## config.mk

```make
export PLATFORM = asap7
export DESIGN_NAME = inst_encoder
export DESIGN_NICKNAME = d
export VERILOG_FILES = /design/src/rtl/inst_encoder_pkg.sv /design/src/rtl/inst_encoder_fifo.sv /design/src/rtl/inst_encoder.sv
export SDC_FILE = /design/constraint.sdc
export NUM_CORES = 1
export LEC_CHECK = 0
export BUFFER_PORTS_ARGS = -buffer_cell BUFx2_ASAP7_75t_R
export CAP_MARGIN = 0
export CORE_UTILIZATION = 40
export CORNER = BC
export CTS_CLUSTER_DIAMETER = 20
export CTS_CLUSTER_SIZE = 28
export DETAILED_ROUTE_END_ITERATION = 6
export PLACE_DENSITY_LB_ADDON = 0.1
export RECOVER_POWER = 100
export SYNTH_ARGS = -nofsm -noshare
export SYNTH_HDL_FRONTEND = slang
export SYNTH_SLANG_ARGS = --single-unit
```

## constraint.sdc

```tcl
# times in ps, capacitances in fF
create_clock -name clk -period 290 [get_ports clk]
set_input_delay 0 -clock clk [delete_from_list [all_inputs] [get_ports clk]]
set_output_delay 0 -clock clk [all_outputs]
set_load 5 [all_outputs]
```

## src/rtl/inst_encoder_pkg.sv

```systemverilog
// inst_encoder_pkg: shared constants for the RV32 R/I-type ALU encoder.
//   - base opcodes for register and immediate ALU instructions
//   - 4-bit alu_op code, identical to the control decoder's encoding
//   - funct3 / funct7 field constants
package inst_encoder_pkg;

    localparam logic [6:0] OP_R = 7'b0110011;
    localparam logic [6:0] OP_I = 7'b0010011;

    typedef enum logic [3:0] {
        ALU_ADD  = 4'b0000,
        ALU_SUB  = 4'b0001,
        ALU_AND  = 4'b0010,
        ALU_OR   = 4'b0011,
        ALU_XOR  = 4'b0100,
        ALU_SLT  = 4'b0101,
        ALU_SLTU = 4'b0110,
        ALU_SLL  = 4'b0111,
        ALU_SRL  = 4'b1000,
        ALU_SRA  = 4'b1001
    } alu_op_e;

    localparam logic [2:0] F3_ADD_SUB = 3'b000;
    localparam logic [2:0] F3_SLL     = 3'b001;
    localparam logic [2:0] F3_SLT     = 3'b010;
    localparam logic [2:0] F3_SLTU    = 3'b011;
    localparam logic [2:0] F3_XOR     = 3'b100;
    localparam logic [2:0] F3_SRL_SRA = 3'b101;
    localparam logic [2:0] F3_OR      = 3'b110;
    localparam logic [2:0] F3_AND     = 3'b111;

    // funct7 for the plain variant and for the sub/sra variant
    localparam logic [6:0] F7_BASE = 7'h00;
    localparam logic [6:0] F7_ALT  = 7'h20;

endpackage

```

## src/rtl/inst_encoder_fifo.sv

```systemverilog
// inst_fifo: synchronous DEPTH x 32 FIFO with occupancy count.
//   clk, rstn      clock, asynchronous active-low reset
//   push, wdata    write request and data (ignored when full)
//   pop            read request (ignored when empty)
//   rdata          head word, reads 0 while empty
//   count          occupancy, full, empty
module inst_fifo #(
    parameter int DEPTH = 4
) (
    input  logic                       clk,
    input  logic                       rstn,
    input  logic                       push,
    input  logic [31:0]                wdata,
    input  logic                       pop,
    output logic [31:0]                rdata,
    output logic [$clog2(DEPTH):0]     count,
    output logic                       full,
    output logic                       empty
);
    localparam int AW = $clog2(DEPTH);
    localparam int CW = AW + 1;
    localparam logic [CW-1:0] FULL_CNT = CW'(DEPTH);

    logic [31:0]   mem [DEPTH];
    logic [AW-1:0] wr_ptr;
    logic [AW-1:0] rd_ptr;
    logic          do_push;
    logic          do_pop;

    assign full    = (count == FULL_CNT);
    assign empty   = (count == '0);
    assign do_push = push & ~full;
    assign do_pop  = pop & ~empty;
    // Storage is not reset; masking keeps the head at 0 whenever nothing is held.
    assign rdata   = empty ? 32'h0 : mem[rd_ptr];

    always_ff @(posedge clk) begin
        if (do_push) mem[wr_ptr] <= wdata;
    end

    // DEPTH is a power of two, so pointers wrap by natural overflow.
    always_ff @(posedge clk or negedge rstn) begin
        if (!rstn) begin
            wr_ptr <= '0;
            rd_ptr <= '0;
            count  <= '0;
        end else begin
            if (do_push) wr_ptr <= wr_ptr + 1'b1;
            if (do_pop)  rd_ptr <= rd_ptr + 1'b1;
            case ({do_push, do_pop})
                2'b10:   count <= count + 1'b1;
                2'b01:   count <= count - 1'b1;
                default: count <= count;
            endcase
        end
    end

endmodule

```

## src/rtl/inst_encoder.sv

```systemverilog
// inst_encoder: builds RV32 R-type / I-type ALU instruction words from an
// alu_op code plus register/immediate fields, buffers them in a FIFO and
// streams them out with sequential word addresses.
//   in_valid/in_ready     request handshake (illegal requests accepted, dropped)
//   in_alu_op, in_use_imm, in_rd, in_rs1, in_rs2, in_imm   request fields
//   out_valid/out_ready   word handshake; out_inst head word, out_addr its address
//   count                 FIFO occupancy
//   err, err_cnt          sticky illegal flag, saturating illegal count
module inst_encoder
    import inst_encoder_pkg::*;
#(
    parameter int          DEPTH     = 4,
    parameter logic [31:0] BASE_ADDR = 32'h0
) (
    input  logic                       clk,
    input  logic                       rstn,
    input  logic                       in_valid,
    output logic                       in_ready,
    input  logic [3:0]                 in_alu_op,
    input  logic                       in_use_imm,
    input  logic [4:0]                 in_rd,
    input  logic [4:0]                 in_rs1,
    input  logic [4:0]                 in_rs2,
    input  logic [11:0]                in_imm,
    output logic                       out_valid,
    input  logic                       out_ready,
    output logic [31:0]                out_inst,
    output logic [31:0]                out_addr,
    output logic [$clog2(DEPTH):0]     count,
    output logic                       err,
    output logic [7:0]                 err_cnt
);
    logic [2:0]  funct3;
    logic [6:0]  funct7;
    logic        is_shift;
    logic        illegal;
    logic [31:0] word;
    logic        accept;
    logic        push;
    logic        pop;
    logic        full;
    logic        empty;

    always_comb begin
        funct3   = F3_ADD_SUB;
        funct7   = F7_BASE;
        is_shift = 1'b0;
        illegal  = 1'b0;
        case (in_alu_op)
            ALU_ADD:  funct3 = F3_ADD_SUB;
            ALU_SUB:  begin
                funct7  = F7_ALT;
                illegal = in_use_imm;   // there is no subi
            end
            ALU_AND:  funct3 = F3_AND;
            ALU_OR:   funct3 = F3_OR;
            ALU_XOR:  funct3 = F3_XOR;
            ALU_SLT:  funct3 = F3_SLT;
            ALU_SLTU: funct3 = F3_SLTU;
            ALU_SLL:  begin
                funct3   = F3_SLL;
                is_shift = 1'b1;
            end
            ALU_SRL:  begin
                funct3   = F3_SRL_SRA;
                is_shift = 1'b1;
            end
            ALU_SRA:  begin
                funct3   = F3_SRL_SRA;
                funct7   = F7_ALT;
                is_shift = 1'b1;
            end
            default:  illegal = 1'b1;
        endcase

        if (!in_use_imm)
            word = {funct7, in_rs2, in_rs1, funct3, in_rd, OP_R};
        else if (is_shift)
            // immediate shifts carry funct7 in imm[11:5]; caller's upper bits are discarded
            word = {funct7, in_imm[4:0], in_rs1, funct3, in_rd, OP_I};
        else
            word = {in_imm, in_rs1, funct3, in_rd, OP_I};
    end

    assign in_ready  = ~full;
    assign out_valid = ~empty;
    assign accept    = in_valid & in_ready;
    assign push      = accept & ~illegal;
    assign pop       = out_valid & out_ready;

    inst_fifo #(.DEPTH(DEPTH)) u_fifo (
        .clk   (clk),
        .rstn  (rstn),
        .push  (push),
        .wdata (word),
        .pop   (pop),
        .rdata (out_inst),
        .count (count),
        .full  (full),
        .empty (empty)
    );

    always_ff @(posedge clk or negedge rstn) begin
        if (!rstn) begin
            out_addr <= BASE_ADDR;
            err      <= 1'b0;
            err_cnt  <= 8'd0;
        end else begin
            if (pop) out_addr <= out_addr + 32'd4;
            if (accept && illegal) begin
                err <= 1'b1;
                if (err_cnt != 8'hFF) err_cnt <= err_cnt + 8'd1;
            end
        end
    end

endmodule

```

Word-level counts from Yosys, hierarchy flattened:

Memory sizes are Yosys's and may differ from the RTL's.
Index checks and enable logic that the tools add are counted.

* bits in registers: 48
* latch bits: 0
* memory bits (writable): 128
* memory bits (read-only): 0
* input bits: 36
* output and inout bits: 78
* word-level logic and storage cells: 53
* memories kept: 1

Memory list
* u_fifo.mem: depth 4, width 32, read ports 1, clocked after memory_dff 0, write ports 1, line inst_encoder_fifo.sv:24 `logic [31:0] mem [DEPTH];`

* add/subtract/negate cells: 6
* multiply operators: 0
* divide/modulo/power cells: 0
* order comparisons: 0
* eq/ne operators: 13
* shift-type cells: 0
* multiplexer cells: 10
* bitwise logic cells: 8
* reductions and logical operators: 9

Operators with widths (count)
* 32-bit two-way mux: 3
* 32-bit by 3-bit adder with 32-bit output (second input constant): 1
* 3-bit case mux with 7 select lines: 1
* 4-bit by 3-bit equality test with 1-bit output (second input constant): 4
* 9-bit OR reduction: 1
* 8-bit by 1-bit adder with 8-bit output (second input constant): 1
* 4-bit by 2-bit equality test with 1-bit output (second input constant): 2
* 4-bit equality test (second input constant): 2
* 8-bit != test (second input constant): 1
* 6-bit two-way mux: 1
* 3-bit case mux with 2 select lines: 1
* 1-bit AND: 5
* 2-bit by 1-bit adder with 2-bit output (second input constant): 2
* 4-bit by 1-bit equality test with 1-bit output (second input constant): 1
* 4-bit logical NOT: 1
* 2-bit OR reduction: 2
* 3-bit by 1-bit adder with 3-bit output (second input constant): 1
* 3-bit equality test (second input constant): 1
* 3-bit logical NOT: 1
* 1-bit two-way mux: 3
* 1-bit NOT: 3
* 3-bit OR reduction: 1
* 3-bit by 1-bit subtractor with 3-bit output (second input constant): 1
* 2-bit by 1-bit equality test with 1-bit output (second input constant): 1
* 5 further kinds: 5

Logic depth before layout (Yosys ltp):

Gate-level depths: netlist (run 1).

* depth after elaboration: 8
* depth in mapped cells: 8

Cells and area by module:

Synthesis (run 1) repeated with hierarchy kept, for this count alone.

* cells, all modules: 944
* area, all modules: 124.499 um2

Modules (own cells, without submodules)
* inst_fifo: instances 1, cells each 714, area an instance 91.577 um2
* inst_encoder: instances 1, cells each 230, area an instance 32.922 um2

Least setup slack after synthesis (run 1):

OpenSTA, ideal clock, no wires.

* path kind: reg-to-reg
* from: register out_addr[6]
* to: register out_addr[25]
* data arrival time: 213.3 ps
* data required time: 274.4 ps
* setup slack: 61.1 ps
* cell stages (with the launch flop): 8
* path buffers: 2
* period minus slack after synthesis: 228.9 ps
* cell sequence: DFFASRHQNx1 -> OR5x1 -> OR4x1 -> BUFx6f -> OR3x1 -> BUFx6f -> OR5x1 -> XNOR2x1

* cells in the longest elaborated chain, start to end: 1

Ends and longest elaborated chain
* start: declaration: line inst_encoder.sv:28 `output logic [31:0] out_addr,`
* start signal: assignment: line inst_encoder.sv:109 `if (pop) out_addr <= out_addr + 32'd4;`
* 32-bit by 3-bit adder with 32-bit output: line inst_encoder.sv:109

No other way between the ends.
A chain may end at the register's enable or synchronous reset.

Worst setup path after layout (run 1):

* from: register u_fifo.count[2]
* to: output out_inst[21]

* cells in the longest elaborated chain, start to end: 2

Ends and longest elaborated chain
* start: declaration: line inst_encoder_fifo.sv:16 `output logic [$clog2(DEPTH):0] count,`
* start signal: assignment: line inst_encoder_fifo.sv:51 `2'b10: count <= count + 1'b1;`
* start signal: assignment: line inst_encoder_fifo.sv:52 `2'b01: count <= count - 1'b1;`
* start signal: assignment: line inst_encoder_fifo.sv:53 `default: count <= count;`
* 3-bit logical NOT: line inst_encoder_fifo.sv:31 `assign empty = (count == '0);`
* 32-bit two-way mux: line inst_encoder_fifo.sv:35 `assign rdata = empty ? 32'h0 : mem[rd_ptr];`
* end: declaration: line inst_encoder.sv:27 `output logic [31:0] out_inst,`

No other way between the ends.

==> metrics.txt, run 1 <==
Core Util, Final=0.508; largest clock skew in the final design=roughly 4.6 ps; worst hold stages=6; highest cell delay on the worst timing path=between 50 and 60 ps; maximum count of clock buffers along a single path=2; IR drop worst, VDD=12.4 mV; power density relative to cell area=35600 nW/um2; share of Yosys cell area claimed by the top area cell type=0.282; most common flop cell mapped by yosys=DFFHQNx1_ASAP7_75t_R; measured slew at the worst slew-check pin=164 ps; portion of total power attributed to the clock network=0.185; CTS-repair resized insts=0; CTS Sinks=150; relative slew slack=0.486; die area=339 um2; Net Sw Frac=0.363; half-perimeter wire length after placement=1350 um; 1st-iter DRT viols=137; cell at the slowest stage of the critical path=DFFASRHQNx1_ASAP7_75t_R; root buf cell=BUFx4_ASAP7_75t_R; type of element launching the critical path=flip-flop; Final period util=0.918; detailed-route wire length=approximately 2200 um; xor-xnor portion of the synthesized cell area=0.0571; TritonRoute pass-1 iters=4; cells along the critical path=AND3x1 > INVx1 > BUFx2 > OA21x2 > BUFx2; main combinational cell family by area after synthesis=simple AND/OR/NAND/NOR gates; Worst Setup SP=u_fifo.count[2]; outcome=finished, final reports clean; Yosys warning total=1; detailed-route via count=7854; layout overhead on the synthesized area=25.1%; CTS tree=built; Slew Viols, Final=0; f_max=3750 MHz; H-tree level count=4; first-pass GRT wire length=between 3000 and 4000 um; most repeated cell in the gate-level netlist after synthesis=NAND2x1_ASAP7_75t_R; biggest area consumer among synthesized cells=DFFHQNx1_ASAP7_75t_R; switching power total=0.00174 W; flop2flop setup slack=roughly 30 ps; Mapped Cells=813; largest net degree at the start of global routing=66; endpoint required time on the critical path=slightly below 300 ps; number of cell instances on the worst register-to-register path=8; top-level I/O count=114; number of failing hold endpoints at the final stage=0; most common cell type on the critical path=BUFx2_ASAP7_75t_R; P_leak=78.3 nW; Crit path arrival time=between 200 and 300 ps; Finish-stage setup viols=0; RSZ-0062 raised after global routing=false; Worst-path clk slew=around 13 ps; initial cell density of the core=0.406; Global Route Usage Sum=0.0775; critical setup path kind=flip-flop to output pin; aggregate negative setup slack=0 ps; source of the worst register-to-register timing path=u_fifo.count[0]; Die Span Y=18.4 um; drt wl/cell=1.79 um; cell area after synthesis=108 um2; number of buffers inserted by port buffering=108; Residual DRC=0; worst hold path endpoint=u_fifo.mem[2][16]; sequential area share after synthesis=0.444; hold path start=in_rs1[1]; number of storage elements in the synthesis netlist=150; Synth Area per Inst=0.132 um2; post-synthesis compound-gate area fraction=0.205; via count of the first global-routing pass=~7300; leftover overflow at the end of global routing=0; Int Pwr=slightly above 0.003 W; proportion of layout cells with a drive suffix above 1=0.481; worst-skew pair later-pin latency=63 ps; total number of nets in the final design=1114; final weighted congestion in routability-driven placement=0.530; Horiz. Die Dim=18.4 um; number of setup buffers added after CTS=0; share of flip-flops with an asynchronous set or reset after synthesis=0.307; critical-path maximum fanout=31; combinational group share of total power=0.480; synthesized-area fraction occupied by adder cells=0; post-layout minimum cycle time=266 ps; number of maximum-capacitance violations=0; cell row count=60; Num CTS Buffers=17; area of the placeable core=265 um2; endpoint of the worst register-to-register path=u_fifo.mem[3][27]; number of unique standard cell types used by synthesis=30; number of fillers in the final layout=1490; ranking of synthesized cells by area=DFFHQNx1_ASAP7_75t_R (28%), DFFASRHQNx1_ASAP7_75t_R (16%), NAND2x1_ASAP7_75t_R (10%); part of the total power dissipated in sequential elements=0.335; Critical Path Sink Type=output pin; number of antenna-violating nets in the routed design=0; number of antenna repair diodes=0; most used standard cells in the synthesized netlist=NAND2x1_ASAP7_75t_R (126), OA21x2_ASAP7_75t_R (106), DFFHQNx1_ASAP7_75t_R (104), INVx1_ASAP7_75t_R (104), OA211x2_ASAP7_75t_R (55); average vias per placed instance=6.49; count of hold buffers inserted by post-cts repair=133; path category of the worst min-delay check=input port to flip-flop; simple logic cell fraction of the synthesized area=0.211
routing by layer:
layer / GRT usage / wire (um) / up-vias
M7: 0 / 0 / -
M6: 0 / 0 / 0
M5: 0.0227 / 68 / 0
M4: 0.0237 / 129 / 75
M3: 0.151 / 1010 / 302
M2: 0.183 / 960 / 4332
M1: - / - / 3145
power groups by stage:
stage	Clock (W)	Combinational [W]	Sequential [W]
floorplan	0	0.00187	0.00160
finish	0.000887	0.00230	0.00161
global route	0.000922	0.00241	0.00163
CTS	0.000898	0.00232	0.00161
detailed placement	0	0.00221	0.00163
global placement	0	0.00221	0.00163
through the flow:
step / worst slack, ps / hold WS [ps] / instances / cell area (um2) / total power, W
2_1_floorplan: 61.1 / -16.9 / 862 / 110 / 0.00347
3_3_place_gp: 59.0 / 20.0 / 1046 / 118 / 0.00384
3_5_place_dp: 57.0 / 20.1 / 1046 / 118 / 0.00384
4_1_cts: 28.9 / 0.184 / 1211 / 135 / 0.00482
5_1_grt: 11.5 / 1.00 / 1211 / 135 / 0.00495
6_report: 23.7 / 3.30 / 1211 / 135 / 0.00479
cells in the final DEF (no fill, tap or decap), drive strengths merged, types with 5 or more instances in the layout:
cell	count
INV	110
DFFASRHQN	46
OR3	23
AO21	37
OR4	15
BUF	276
OA211	55
TIELO	5
OR5	11
AND3	10
TIEHI	46
DFFHQN	104
AND2	28
NOR2	17
OR2	15
OA21	106
XNOR2	36
NAND2	126
OAI21	7
worst max-delay path, delay by kind of cell, from the launching register on:
| kind | cells | cell delay [ps] |
|---|---|---|
| buf+inv | 3 | 75 |
| flops | 1 | 59 |
| simple gates | 1 | 31 |
| compound gates | 1 | 29 |
kinds of logic after synthesis:
logic type      Yosys count
simple gates            252
compound gates          210
buf+inv                 161
flops                   150
xor+xnor                 38
other cells               2
sequential cells by signal (all words and copies together) (netlist names):
name,flops
u_fifo.mem,104
u_fifo.wr_ptr,2
u_fifo.rd_ptr,2
u_fifo.count,3
err,1
out_addr,30
err_cnt,8
worst max path at each step:
stage | to | slack [ps] | cells past startpoint
floorplan | out_addr[25] | 61 | 7
global placement | out_addr[18] | 59 | 5
detailed placement | out_addr[18] | 57 | 5
CTS | out_inst[20] | 29 | 4
global route | out_inst[21] | 11 | 5
finish | out_inst[21] | 24 | 5
final cells by class:
cell class / instances / area [um2] / area share
timing repair buffer: 254 / 18.7 / 0.139
tie: 51 / 2.23 / 0.0166
sequential: 150 / 47.8 / 0.355
tap: 120 / 3.50 / 0.0260
inverter: 104 / 4.55 / 0.0338
clock buffer: 22 / 5.03 / 0.0373
clock inverter: 10 / 1.95 / 0.0145
multi-input combinational: 500 / 51.0 / 0.378
(Power assumes the default switching activity.)
==> inputs of run 2 (changes only) <==
--- a/config.mk
+++ b/config.mk
@@ -9,10 +9,10 @@
 export CAP_MARGIN = 0
 export CORE_UTILIZATION = 40
 export CORNER = BC
+export CTS_BUF_LIST = BUFx2_ASAP7_75t_R BUFx4_ASAP7_75t_R BUFx8_ASAP7_75t_R
 export CTS_CLUSTER_DIAMETER = 20
 export CTS_CLUSTER_SIZE = 28
 export DETAILED_ROUTE_END_ITERATION = 6
-export PLACE_DENSITY_LB_ADDON = 0.1
 export RECOVER_POWER = 100
 export SYNTH_ARGS = -nofsm -noshare
 export SYNTH_HDL_FRONTEND = slang
==> constraint.sdc (replaced) <==
# times in ps, capacitances in fF
create_clock -name clk -period 260 [get_ports clk]
set_input_delay 0 -clock clk [delete_from_list [all_inputs] [get_ports clk]]
set_output_delay 0 -clock clk [all_outputs]
set_load 5 [all_outputs]
==> metrics.txt, run 2 (same netlist as run 1, synthesis figures left out) <==
detailed-route wire length=2170 um (about the same); measured slew at the worst slew-check pin=164 ps (-0.441 ps); flop2flop setup slack=16 ps (-15 ps); final worst hold slack=-1.77 ps (-5.07 ps); via count of the first global-routing pass=7185 (-1.7%); critical setup path kind=flip-flop to flip-flop; RSZ-0062 raised after global routing=false; initial cell density of the core=0.406 (unchanged); CTS tree=built; post-layout minimum cycle time=approximately 240 ps; largest clock skew in the final design=4.04 ps (-0.545 ps); endpoint of the worst register-to-register path=u_fifo.mem[2][24]; layout overhead on the synthesized area=23.5%; aggregate negative setup slack=0 ps (unchanged); CTS Sinks=150 (unchanged); Slew Viols, Final=0 (unchanged); number of antenna-violating nets in the routed design=0 (unchanged); drt wl/cell=1.78 um (-0.61%); length of routed wiring on M2=958 um (-0.21%); Critical Path Sink Type=flip-flop; most frequent cells in the layout=BUFx2_ASAP7_75t_R (245), NAND2x1_ASAP7_75t_R (126), OA21x2_ASAP7_75t_R (106); Horiz. Die Dim=18.4 um (unchanged); detailed-route via count=7846 (-0.10%); pre-CTS setup slack=22.6 ps (-34.3 ps); Global Route Usage Sum=0.0778 (+0.000244); failing checks=hold timing; outcome=finished with violations; setup ws final=16.0 ps (-7.67 ps); path category of the worst min-delay check=input port to asynchronous set/reset pin; max reg flops=104 (unchanged); root buf cell=BUFx4_ASAP7_75t_R; top-level I/O count=114 (unchanged); number of cell instances on the worst register-to-register path=7 (-1); wire length on M3=993 um (-1.8%); highest cell delay on the worst timing path=59 ps (about the same); H-tree level count=4 (unchanged); power density relative to cell area=38200 nW/um2 (+7.4%); Worst-path clk slew=13 ps (about the same); f_max=4100 MHz; half-perimeter wire length after placement=1410 um (+4.8%); source of the worst register-to-register timing path=u_fifo.count[0]; most common cell type on the critical path=NAND2x1_ASAP7_75t_R; IR drop worst, VDD=12.5 mV (+0.67%); cell row count=60 (unchanged); first-pass GRT wire length=3460 um (+0.12%); maximum count of clock buffers along a single path=2 (unchanged); Finish-stage setup viols=0 (unchanged); 1st-iter DRT viols=121 (-12%); Residual DRC=0 (unchanged); number of maximum-capacitance violations=0 (unchanged); Final period util=0.938; critical-path maximum fanout=26 (-16%); routed wire length on M4=147 um (+14%); largest net degree at the start of global routing=52 (-21%); Die Span Y=18.4 um (unchanged); endpoint required time on the critical path=310 ps (+20 ps); number of failing hold endpoints at the final stage=5 (+5); leftover overflow at the end of global routing=0 (unchanged); most frequent standard cell in the layout excluding fill and tap cells=BUFx2_ASAP7_75t_R; P_leak=77.3 nW (-1.3%); die area=339 um2 (unchanged); worst-skew pair later-pin latency=59 ps (-4 ps); type of element launching the critical path=flip-flop; Crit path arrival time=294 ps (+28 ps); registers with the most flip-flops=u_fifo.mem: 104 flops, out_addr: 30 flops, err_cnt: 8 flops; relative slew slack=0.488 (+0.00138); Num CTS Buffers=17 (unchanged); number of fillers in the final layout=1489 (-0.067%); cell at the slowest stage of the critical path=OR5x1_ASAP7_75t_R; CTS-repair resized insts=0 (unchanged); final weighted congestion in routability-driven placement=0.520 (-2.0%); largest register by flop count=u_fifo.mem; area of the placeable core=265 um2 (unchanged); TritonRoute pass-1 iters=4 (unchanged); total number of nets in the final design=1122 (+0.72%); proportion of layout cells with a drive suffix above 1=0.484 (+0.00287); average vias per placed instance=6.44 (-0.76%); number of buffers inserted by port buffering=108 (unchanged); cells along the critical path=NAND2x1 > OAI21x1 > OR5x1 > BUFx6f > NAND2x1 > OA21x2 > BUFx2; number of antenna repair diodes=0 (unchanged)
run 2: how the worst max path moves through the flow:
stage                      from                end  slack (ps)  cells after the start
6_report        u_fifo.count[0]  u_fifo.mem[2][24]          16                      7
5_1_grt         u_fifo.count[0]       out_inst[16]           7                      5
4_1_cts        u_fifo.rd_ptr[0]       out_inst[27]           7                      5
3_5_place_dp        out_addr[5]       out_addr[18]          23                      5
3_3_place_gp        out_addr[5]       out_addr[18]          23                      5
2_1_floorplan       out_addr[6]       out_addr[25]          31                      7
run 2: metrics by stage:
step | total power, W | std cells | utilization | area (um2)
after floorplan | 0.00387 | 862 | - | 110
after global placement | 0.00433 | 1056 | 0.451 | 119
after detailed placement | 0.00433 | 1056 | 0.451 | 119
after CTS | 0.00511 | 1217 | 0.502 | 133
after global routing | 0.00526 | 1219 | 0.502 | 133
final | 0.00508 | 1219 | 0.502 | 133
run 2: worst max-delay path: cells and delay by family (launching register included):
kind	cells	cell delay, ps
DFF	1	53
and+or+nand+nor	3	97
buffers and inverters	2	43
AOI/OAI and AO/OA	2	36
run 2: what timing repair did:
item / CTS / global route
endpoints found under the hold margin: 160 / 0
setup endpoints to repair: 0 / 5
hold buffers: 129 / 0
setup buffers: 0 / 2
run 2: layer usage:
metal  vias to the layer above  global-route usage  share of wire
M3                         317               0.145           0.46
M4                          82              0.0237          0.068
M1                        3159                   -              -
M6                           0                   0              0
M2                        4288               0.191           0.44
M7                           -                   0              0
M5                           0              0.0228          0.033
run 2: cell type report:
cell class	instances	area, um2	area share
clock buffers	18	3.08	0.0231
inverters	104	4.55	0.0342
clock inverters	14	1.04	0.00778
tie cells	51	2.23	0.0168
multi-input cells	500	51.0	0.383
repair buffers	262	19.9	0.149
flip-flops and latches	150	47.8	0.359
well taps	120	3.50	0.0263
run 2: where the power goes:
part	leakage, nW	switching, W	internal, W
clock network	3.36	0.000343	0.000331
logic	53.1	0.00127	0.00135
registers	20.9	0.000277	0.00150
==> inputs of run 3 (changes only) <==
--- a/config.mk
+++ b/config.mk
@@ -7,6 +7,7 @@
 export LEC_CHECK = 0
 export BUFFER_PORTS_ARGS = -buffer_cell BUFx2_ASAP7_75t_R
 export CAP_MARGIN = 0
+export CORE_ASPECT_RATIO = 2
 export CORE_UTILIZATION = 40
 export CORNER = BC
 export CTS_BUF_LIST = BUFx2_ASAP7_75t_R BUFx4_ASAP7_75t_R BUFx8_ASAP7_75t_R
==> metrics.txt, run 3 (same netlist as run 1, synthesis figures left out) <==
outcome=finished, final reports clean; number of setup buffers added after CTS=0 (unchanged); Worst-path clk slew=12 ps (about the same); Finish-stage setup viols=0 (unchanged); Slew Viols, Final=0 (unchanged); root buf cell=BUFx8_ASAP7_75t_R; IR drop worst, VDD=7.41 mV (-41%); number of buffers inserted by port buffering=108 (unchanged); most frequent cells in the layout=BUFx2_ASAP7_75t_R (212), NAND2x1_ASAP7_75t_R (126), OA21x2_ASAP7_75t_R (106); RSZ-0062 raised after global routing=false; number of maximum-capacitance violations=0 (unchanged); relative slew slack=0.552 (+0.0642); largest net degree at the start of global routing=66 (+27%); number of cell instances on the worst register-to-register path=6 (-1); power density relative to cell area=38200 nW/um2 (about the same); critical-path maximum fanout=65 (+150%); number of antenna repair diodes=0 (unchanged); combinational group share of total power=0.510 (-0.007); Int Pwr=0.00315 W (-1.3%); number of antenna-violating nets in the routed design=0 (unchanged); leftover overflow at the end of global routing=0 (unchanged); max reg flops=104 (unchanged); total design power=0.00501 W (-1.3%); worst-skew pair later-pin latency=49 ps (-10 ps); detailed-route via count=7594 (-3.2%); Horiz. Die Dim=13.6 um (-26%); proportion of layout cells with a drive suffix above 1=0.466 (-0.0180); area of the placeable core=265 um2 (about the same); Critical Path Sink Type=output pin; final weighted congestion in routability-driven placement=0.529 (+1.8%); number of failing hold endpoints at the final stage=0 (-5); H-tree level count=4 (unchanged); cell at the slowest stage of the critical path=DFFASRHQNx1_ASAP7_75t_R; P_leak=75.0 nW (-2.9%); endpoint required time on the critical path=260 ps (-50 ps); portion of total power attributed to the clock network=0.134 (about the same); measured slew at the worst slew-check pin=143 ps (-20.5 ps); largest register by flop count=u_fifo.mem; type of element launching the critical path=flip-flop; largest clock skew in the final design=3.91 ps (-0.132 ps); layout overhead on the synthesized area=21.8%; cells along the critical path=BUFx6f > NAND2x1 > OA211x2 > OA21x2 > BUFx2; source of the worst register-to-register timing path=u_fifo.count[0]; cell row count=85 (+42%); capture point of the critical path=out_inst[18]; post-layout minimum cycle time=251 ps (+7.14 ps); Worst Setup SP=u_fifo.rd_ptr[0]; critical setup path kind=flip-flop to output pin; total number of nets in the final design=1083 (-3.5%); Final period util=0.966 (+0.0274); count of buffer and inverter cells on the critical path=2 (unchanged); top-level I/O count=114 (unchanged); Num CTS Buffers=17 (unchanged); aggregate negative setup slack=0 ps (unchanged); Die Span Y=25.2 um (+37%); CTS tree=built; endpoint of the worst register-to-register path=u_fifo.mem[2][11]; TritonRoute pass-1 iters=3 (-1); detailed-route wire length=2260 um (+4.1%); half-perimeter wire length after placement=1550 um (+10%); die area=343 um2 (+1.2%); crit-path leading delay family=flip-flops; switching power total=0.00187 W (-1.4%); average vias per placed instance=6.17 (-4.1%); Crit path arrival time=251 ps (-43 ps); Residual DRC=0 (unchanged); part of the total power dissipated in sequential elements=0.356 (+0.005); most frequent standard cell in the layout excluding fill and tap cells=BUFx2_ASAP7_75t_R; drt wl/cell=1.84 um (+3.1%); Net Sw Frac=0.373 (about the same); 1st-iter DRT viols=90 (-26%); via count of the first global-routing pass=7279 (+1.3%); maximum count of clock buffers along a single path=2 (unchanged); first-pass GRT wire length=3550 um (+2.7%); registers with the most flip-flops=u_fifo.mem: 104 flops, out_addr: 30 flops, err_cnt: 8 flops; initial cell density of the core=0.406 (about the same); count of cell instances traversed by the critical path=5 (-2); number of fillers in the final layout=1495 (+0.40%); path category of the worst min-delay check=input port to asynchronous set/reset pin; f_max=3980 MHz (-2.8%); flop2flop setup slack=16 ps (about the same); CTS Sinks=150 (unchanged); Global Route Usage Sum=0.0827 (+0.00488); highest cell delay on the worst timing path=50 ps (-9 ps)
run 3: changes by cell type in the layout (fill, tap and decap cells not counted):
cell	previous run	this run
BUFx2_ASAP7_75t_R	245	212
BUFx4_ASAP7_75t_R	1	0
BUFx6f_ASAP7_75t_R	9	3
BUFx8_ASAP7_75t_R	17	19
INVx1_ASAP7_75t_R	105	104
INVx2_ASAP7_75t_R	3	10
INVx3_ASAP7_75t_R	6	3
INVx4_ASAP7_75t_R	3	0
INVx6_ASAP7_75t_R	1	0
run 3: routing by layer:
metal	GRT usage	vias up	wire [um]
M1	-	3082	-
M4	0.0252	65	146
M2	0.159	4163	808
M5	0.0302	0	82
M7	0	-	0
M3	0.185	284	1220
M6	0	0	0
run 3: cell type report:
class | instances | area (um2) | share of cell area
clock buffers | 19 | 3.32 | 0.0253
clock inverters | 13 | 0.802 | 0.00611
inverters | 104 | 4.55 | 0.0347
multi-input cells | 500 | 51.0 | 0.389
flip-flops and latches | 150 | 47.8 | 0.364
well taps | 170 | 4.96 | 0.0378
tie cells | 51 | 2.23 | 0.0170
repair buffers | 223 | 16.6 | 0.126
run 3: worst min path at each step:
stage	startpoint	end	slack, ps	cells after the start
finish	rstn	out_addr[27]	1	5
detailed placement	in_rd[2]	u_fifo.mem[0][9]	20	2
global route	rstn	out_addr[24]	0.7	5
CTS	rstn	out_addr[25]	0.2	5
floorplan	rstn	err	-17	0
global placement	in_rs1[3]	u_fifo.mem[0][18]	20	2
run 3: per-stage QoR:
stage          cell area, um2  std cells  worst slack (ps)  hold slack (ps)   util
2_1_floorplan             110        862              31.1            -16.9      -
3_3_place_gp              121       1108              27.1             20.2  0.456
3_5_place_dp              121       1108              25.7             20.3  0.456
4_1_cts                   132       1230              21.0            0.229  0.496
5_1_grt                   131       1230              7.40            0.696  0.495
6_report                  131       1230              8.88             1.23  0.495
run 3: repair_timing:
action | in CTS | in global routing
resized for setup | 0 | 0
hold buffers | 90 | 0
hold endpoints to repair | 145 | 0
run 3: power groups by stage:
stage / clock network, W / registers, W / logic, W
global route: 0.000707 / 0.00181 / 0.00268
finish: 0.000671 / 0.00179 / 0.00256
detailed placement: 0 / 0.00181 / 0.00251
floorplan: 0 / 0.00179 / 0.00208
CTS: 0.000684 / 0.00179 / 0.00259
global placement: 0 / 0.00181 / 0.00251
run 3: worst register-to-register path: cells and delay by family, from the launching register on:
family | cells | stage delay, ps
AOI/OAI and AO/OA | 2 | 37
buffers and inverters | 1 | 44
DFF | 1 | 52
and+or+nand+nor | 3 | 103
